==> config.mk <==
export PLATFORM = asap7
export DESIGN_NAME = rv_mem_arb
export DESIGN_NICKNAME = d
export VERILOG_FILES = /design/src/rtl/rv_mem_arb.sv
export SDC_FILE = /design/constraint.sdc
export NUM_CORES = 1
export LEC_CHECK = 0
export BUFFER_PORTS_ARGS = -buffer_cell BUFx2_ASAP7_75t_R
export CORE_AREA = 1 1 16.1 16.3
export CORNER = BC
export DETAILED_ROUTE_END_ITERATION = 8
export DIE_AREA = 0 0 17.1 17.3
export PLACE_DENSITY = 0.67
export SYNTH_ARGS = -nofsm -noshare
export SYNTH_HDL_FRONTEND = slang
export SYNTH_SLANG_ARGS = --single-unit
export TNS_END_PERCENT = 10
==> constraint.sdc <==
# times in ps, capacitances in fF
create_clock -name clk -period 309 [get_ports clk]
set_input_delay 61.8 -clock clk [delete_from_list [all_inputs] [get_ports clk]]
set_output_delay 61.8 -clock clk [all_outputs]
set_load 1 [all_outputs]
==> src/rtl/rv_mem_arb.sv <==
// Shares one single-ported 64-bit memory between instruction fetch (IF) and data memory (DM).
// One transaction is outstanding at a time. DM wins by default, a starvation counter forces IF progress, and a watchdog aborts hung accesses.
//
// Handshake: a requester holds *_req_i until it sees *_gnt_o, which is combinational in the same IDLE cycle.
// The transaction then completes with exactly one *_rvalid_o pulse, on mem_rvalid_i or on the watchdog abort.
module rv_mem_arb #(
   parameter int ADDR_W     = 64,
   parameter int STARVE_MAX = 4,
   parameter int TIMEOUT    = 16
) (
   input  logic              clk,
   input  logic              rstn,
   input  logic              if_req_i,
   input  logic [ADDR_W-1:0] if_addr_i,
   output logic              if_gnt_o,
   output logic              if_rvalid_o,
   output logic [31:0]       if_rdata_o,
   input  logic              dm_req_i,
   input  logic              dm_we_i,
   input  logic [ADDR_W-1:0] dm_addr_i,
   input  logic [63:0]       dm_wdata_i,
   output logic              dm_gnt_o,
   output logic              dm_rvalid_o,
   output logic [63:0]       dm_rdata_o,
   output logic              err_o,
   output logic              mem_req_o,
   output logic              mem_we_o,
   output logic [ADDR_W-1:0] mem_addr_o,
   output logic [63:0]       mem_wdata_o,
   input  logic              mem_rvalid_i,
   input  logic [63:0]       mem_rdata_i,
   output logic              o_dbg_state,
   output logic [3:0]        o_dbg_starve_cnt
);

   localparam logic [0:0] S_IDLE = 1'b0;
   localparam logic [0:0] S_WAIT = 1'b1;

   localparam logic [3:0] STARVE_LIM = 4'(STARVE_MAX);
   localparam logic [7:0] WD_LAST    = 8'(TIMEOUT - 1);

   logic [0:0] r_state;
   logic       r_owner;
   logic       r_sel_hi;
   logic       r_we;
   logic [3:0] r_starve_cnt;
   logic [7:0] r_wd_cnt;

   logic w_idle;
   logic w_wait;
   logic w_if_win;
   logic w_dm_win;
   logic w_resp;
   logic w_tout;
   logic w_done;

   assign w_idle = (r_state == S_IDLE);
   assign w_wait = (r_state == S_WAIT);

   // IF beats a competing DM request only once it has lost STARVE_MAX times in a row.
   assign w_if_win = w_idle & if_req_i & (~dm_req_i | (r_starve_cnt == STARVE_LIM));
   assign w_dm_win = w_idle & dm_req_i & ~w_if_win;

   // A real response in the timeout cycle takes priority over the abort.
   assign w_resp = w_wait & mem_rvalid_i;
   assign w_tout = w_wait & ~mem_rvalid_i & (r_wd_cnt == WD_LAST);
   assign w_done = w_resp | w_tout;

   always_comb begin
      if_gnt_o    = w_if_win;
      dm_gnt_o    = w_dm_win;
      mem_req_o   = w_if_win | w_dm_win;
      mem_we_o    = w_dm_win & dm_we_i;
      mem_addr_o  = '0;
      mem_wdata_o = '0;
      if (w_if_win) begin
         mem_addr_o = if_addr_i;
      end else if (w_dm_win) begin
         mem_addr_o  = dm_addr_i;
         mem_wdata_o = dm_wdata_i;
      end
   end

   always_comb begin
      if_rvalid_o = w_done & ~r_owner;
      dm_rvalid_o = w_done & r_owner;
      err_o       = w_tout;
      if_rdata_o  = '0;
      dm_rdata_o  = '0;
      if (w_resp && !r_owner) begin
         if_rdata_o = r_sel_hi ? mem_rdata_i[63:32] : mem_rdata_i[31:0];
      end
      // Write acknowledges carry no data.
      if (w_resp && r_owner && !r_we) begin
         dm_rdata_o = mem_rdata_i;
      end
   end

   always_ff @(posedge clk or negedge rstn) begin
      if (!rstn) begin
         r_state  <= S_IDLE;
         r_owner  <= 1'b0;
         r_sel_hi <= 1'b0;
         r_we     <= 1'b0;
         r_wd_cnt <= 8'd0;
      end else begin
         case (r_state)
            S_IDLE: begin
               if (w_if_win || w_dm_win) begin
                  r_state  <= S_WAIT;
                  r_owner  <= w_dm_win;
                  r_wd_cnt <= 8'd0;
                  if (w_if_win) r_sel_hi <= if_addr_i[2];
                  if (w_dm_win) r_we <= dm_we_i;
               end
            end
            S_WAIT: begin
               if (w_done) begin
                  r_state <= S_IDLE;
               end else begin
                  r_wd_cnt <= r_wd_cnt + 8'd1;
               end
            end
            default: r_state <= S_IDLE;
         endcase
      end
   end

   always_ff @(posedge clk or negedge rstn) begin
      if (!rstn) begin
         r_starve_cnt <= 4'd0;
      end else if (w_if_win) begin
         r_starve_cnt <= 4'd0;
      end else if (w_dm_win && if_req_i && (r_starve_cnt < STARVE_LIM)) begin
         r_starve_cnt <= r_starve_cnt + 4'd1;
      end
   end

   assign o_dbg_state      = r_state[0];
   assign o_dbg_starve_cnt = r_starve_cnt;

endmodule
# After elaboration in Yosys (flattened, before gate mapping)
# Cells that the tools add are included.
# op_classes
add_sub_neg,2
n_mul,0
div,0
order_cmp,1
eq_ne,4
n_shift,0
muxes,15
n_bitwise,18
n_reduce_logical,13
# op_table
op,n
$mux 64,5
$mux 32,2
$mux 8,2
$pmux 8 s2,1
$and 1x1->1,10
$add 8x1->8 const B,1
$eq 8x4->1 const B,1
$mux 4,2
$reduce_and 3->1,2
$logic_and 1x1->1,5
$not 1->1,5
$add 4x1->4 const B,1
$eq 4x3->1 const B,1
$lt 4x3->1 const B,1
$reduce_and 2->1,2
$or 1x1->1,3
$logic_not 1->1,2
$mux 1,2
$ne 2x1->1 const B,1
$ne 2x2->1 const B,1
$pmux 1 s2,1
$reduce_bool 2->1,1
$logic_or 1x1->1,1
# word_totals
regBits,16
latch_bits,0
mem_bits_rw,0
rom_bits,0
out_inout_bits,236
n_memories,0

# Longest topological paths before layout
# depth
ltp_word,9
depth_mapped,7

# Worst setup path after synthesis
# OpenSTA, ideal clock, no wires.
# synth_path
path_kind,input to output
startpoint,input if_req_i
endpoint,output mem_addr_o[41]
arrival_ps,166.5
t_required_ps,247.2
path_slack_ps,80.7
stages,5
path_buffers,2
path_cell_list,AND5x2 > NOR2x2 > BUFx3 > BUFx3 > AO22x2
# synth_via
elab_chain_cells,6
# synth_rtl
element,line,source
"start, declared",13,"input logic if_req_i,"
$and 1x1->1 * (2 in a row),61,assign w_if_win = w_idle & if_req_i & (~dm_req_i | (r_starve_cnt == STARVE_LIM));
$not 1->1,62,assign w_dm_win = w_idle & dm_req_i & ~w_if_win;
$and 1x1->1,62,
$mux 64,78,end else if (w_dm_win) begin
$mux 64 *,76,if (w_if_win) begin
"end, declared",28,"output logic [ADDR_W-1:0] mem_addr_o,"
# Every way passes the cells marked *; elsewhere a longest branch is shown, timed or not.

# Final worst setup path
# layout_path
startpoint,"register r_starve_cnt[2], in the netlist o_dbg_starve_cnt[2]"
endpoint,output mem_addr_o[1]
# layout_via
elab_chain_cells,7
# layout_rtl
element,line,source
"start, declared",46,logic [3:0] r_starve_cnt;
"start signal, assigned",135,r_starve_cnt <= r_starve_cnt + 4'd1;
$eq 4x3->1 *,61,
$or 1x1->1 *,61,
$and 1x1->1 *,61,
$not 1->1,62,
$and 1x1->1,62,
$mux 64,78,
$mux 64 *,76,
# Marked as above.

==> metrics.cfg <==
[outcome]
status = completed

[pwr]
combPwrFrac_pct = 81.8
switchingPower_mw = 0.3955
power_frac_seq_pct = 13.0
internal_power_mw = 0.5369
power_switching_share_pct = 42.42
ir_worst_vdd_uv = 4284
power-per-cell-area_nw_per_um2 = 10700
clockPowerShare_pct = 5.2
p_total_mw = 0.9324
total_leakage_power_nw = 59.43

[clock_network]
clkLatencyLatePin_ps = 38
clock_buffer_count_from_cts = 3
cts_root_buf = BUFx4_ASAP7_75t_R
cts.htree.levels = 1
clk_pin_slew_worst_paths_ps = 14
cts-root-to-sink-buffers = 2
number_of_clock_sinks = 16
cts_tree = done

[routing]
postRouteWirelength_um = 2768
routed_via_density = 6.476
dr.first_iter.drc_count = 99
detailed_route_wire_length_per_cell_um = 2.708
vias = 6618
drt_first_pass_iters = 4
remaining_drc_errors = 0
antenna_left = 0

[global_route]
grt_start_max_net_pins = 59
first_global_vias = 6339
grt_first_pass_wirelength_um = 3910
global_route.usage.total_pct = 10.65
overflow = 0

[critical_path]
critical-path-max-stage-delay_ps = 52
critPathMaxFanout = 46
setup.reg_to_reg.worst_slack_ps = 130
crit-reg2reg-launch = r_wd_cnt[1]
critical_path.startpoint_type = flip-flop
ordered_list_of_cells_on_the_worst_path = INVx3 > AND4x1 > OAI21x1 > INVx2 > BUFx6f > AO22x1 > BUFx2
endpoint_kind = output port
worst_ep_required_ps = 247
cell_with_the_largest_stage_delay_on_the_worst_path = DFFASRHQNx1_ASAP7_75t_R
critical_r2r_capture = r_wd_cnt[7]
timing.setup.critical_path_class = reg -> out
crit_path_arrival_time_ps = 247
ff2ff_path_depth = 4

[placed_design]
dp.final_hpwl_um = 2463
post-place-cells = 1018
portBuffers = 497
gpl.final_weighted_congestion = 0.7341

[logic_synthesis]
post_synth_most_frequent_cells = 114 x AND2x2_ASAP7_75t_R, 51 x AND2x4_ASAP7_75t_R, 48 x AO22x2_ASAP7_75t_R, 37 x AO21x1_ASAP7_75t_R, 34 x AND3x1_ASAP7_75t_R
synthesized_area_fraction_occupied_by_ao_oa_aoi_and_oai_cells_pct = 29.23
postSynthRegisterBits = 16
synthesized_netlist_cell_count = 425
synth_simple_gate_area_share_pct = 47.07
synthTopCellsByArea = AND2x2_ASAP7_75t_R 20%, AND2x4_ASAP7_75t_R 15%, AO22x2_ASAP7_75t_R 14%
yosys_warnings = 1
syn_avg_cell_area_um2 = 0.1175
synthXorXnorAreaFrac_pct = 0.3212
synth_top_flop_cell = DFFASRHQNx1_ASAP7_75t_R
synth_top_area_share_pct = 19.97
synth_sequential_area_ratio_pct = 12.15
asyncSetResetFlopFracSynth_pct = 100.0
yosysMostFrequentCell = AND2x2_ASAP7_75t_R
adder_cell_fraction_of_synth_area_pct = 0
dominant_combinational_cell_family_by_area_after_synthesis = simple AND/OR/NAND/NOR gates
synth_top_cell_by_area = AND2x2_ASAP7_75t_R
synth_cell_types = 35
synth.cell_area_um2 = 49.94

[floorplanning]
die_h_um = 17.30
core_area_um2 = 227.8
floorplan.initialDensity_pct = 21.92
dieWidth_um = 17.10
placement_rows = 56
num_io_pins = 498
fp.dieArea_um2 = 295.8

[cells_and_area]
area.growth.synth_to_final_pct = 74.54
final_net_count = 1174
stdcell_count = 1022
antenna_cells_inserted = 0
drive_above_1_share_pct = 82.20

[timing]
worst_slew_margin_rel_pct = 70.19
clock_skew_ps = 1.647
part_of_the_cycle_the_worst_path_needs_pct = 99.92
max_clock_freq_mhz = 3239
worstMarginPinSlew_ps = 95.40
finalSetupTns_ps = 0
setup_viol = 0
period_needed_ps = 308.7
slew_viol_final = 0
hold_viol_final = 0
setup_repair_after_global_routing_missed_its_margin = no

[worst_hold_path]
min-delay-path-class = in -> async

[job]
max-cap-violations = 0

## repair_timing
action / CTS / global route
endpoints found under the setup margin: 0 / 58
hold buffers: 0 / 0
setup buffers: 0 / 1
endpoints found under the hold margin: 0 / 0
resized for setup: 0 / 2
## cells in the final DEF (no fill, tap or decap), types with 4 or more instances in the layout
| cell | synthesis | final |
|---|---|---|
| DFFASRHQNx1_ASAP7_75t_R | 16 | 16 |
| AOI21x1_ASAP7_75t_R | 4 | 4 |
| BUFx2_ASAP7_75t_R | 23 | 497 |
| TIEHIx1_ASAP7_75t_R | 1 | 16 |
| AND2x2_ASAP7_75t_R | 114 | 114 |
| AND3x1_ASAP7_75t_R | 34 | 33 |
| AO21x1_ASAP7_75t_R | 37 | 37 |
| OA21x2_ASAP7_75t_R | 7 | 7 |
| AND2x4_ASAP7_75t_R | 51 | 51 |
| INVx1_ASAP7_75t_R | 13 | 13 |
| AO22x2_ASAP7_75t_R | 48 | 48 |
| NOR2x2_ASAP7_75t_R | 4 | 4 |
| BUFx3_ASAP7_75t_R | 9 | 9 |
| AO22x1_ASAP7_75t_R | 15 | 15 |
| NOR2x1_ASAP7_75t_R | 5 | 5 |
| OR3x1_ASAP7_75t_R | 4 | 4 |
## kinds of logic after synthesis
group	count (synthesis)
xor gates and xnor gates	1
DFF	16
buffers and inverters	60
and+or+nand+nor	227
AOI/OAI and AO/OA	120
other	1
## worst max-delay path, delay by kind of cell (launching register included)
family,cells,cell delay (ps)
flops,1,52
simple gates,1,26
compound gates,2,49
buf+inv,4,55
## cell type report
cell class,instances,area (µm²)
tie,16,0.6998
sequential,16,6.065
multi-input combinational,348,38.27
clock buffer,3,0.3062
timing repair buffer,511,37.78
inverter,16,0.7727
tap,112,3.266
fill,1162,140.6
## worst max-delay path by stage
stage | slack (ps) | start | cells after the start | endpoint
finish | 0.3 | o_dbg_starve_cnt[2] | 7 | mem_addr_o[1]
global route | 2 | o_dbg_starve_cnt[2] | 6 | mem_addr_o[61]
global placement | 28 | if_req_i | 6 | mem_addr_o[9]
floorplan | 81 | if_req_i | 5 | mem_addr_o[41]
detailed placement | 25 | if_req_i | 6 | mem_addr_o[9]
CTS | 5 | o_dbg_starve_cnt[2] | 6 | mem_addr_o[9]
## state kept, by name (all words and copies together), names as in the netlist
register / count
r_sel_hi: 1
r_wd_cnt: 8
o_dbg_starve_cnt: 4
r_we: 1
o_dbg_state: 1
r_owner: 1
## per-stage QoR
stage / area, µm² / hold slack (ps) / util, % / worst slack, ps
finish: 87.16 / 27.73 / 38.26 / 0.2508
global route: 87.16 / 28.66 / 38.26 / 1.779
CTS: 86.98 / 29.55 / 38.18 / 5.343
detailed placement: 86.68 / 46.49 / 38.05 / 24.51
global placement: 86.68 / 46.33 / 38.05 / 27.73
floorplan: 50.59 / 44.26 / - / 80.73
## per-layer routing
metal  GRT usage, %  wire length, µm  share of wire [%]
M2            19.75              865                 31
M3            17.98             1102                 40
M4            9.910              562                 20
M5            5.318              225                8.1
M6                0                0                  0
M7           0.4215               12               0.43
## power groups by stage
| stage | combinational [mW] | clock (mW) | sequential [mW] |
|---|---|---|---|
| after CTS | 0.761 | 0.0482 | 0.123 |
| after global routing | 0.795 | 0.0513 | 0.123 |
| after global placement | 0.759 | 0 | 0.124 |
| after detailed placement | 0.760 | 0 | 0.124 |
| after floorplan | 0.513 | 0 | 0.120 |
| final | 0.763 | 0.0484 | 0.121 |
Power figures use the tool's default switching activity.
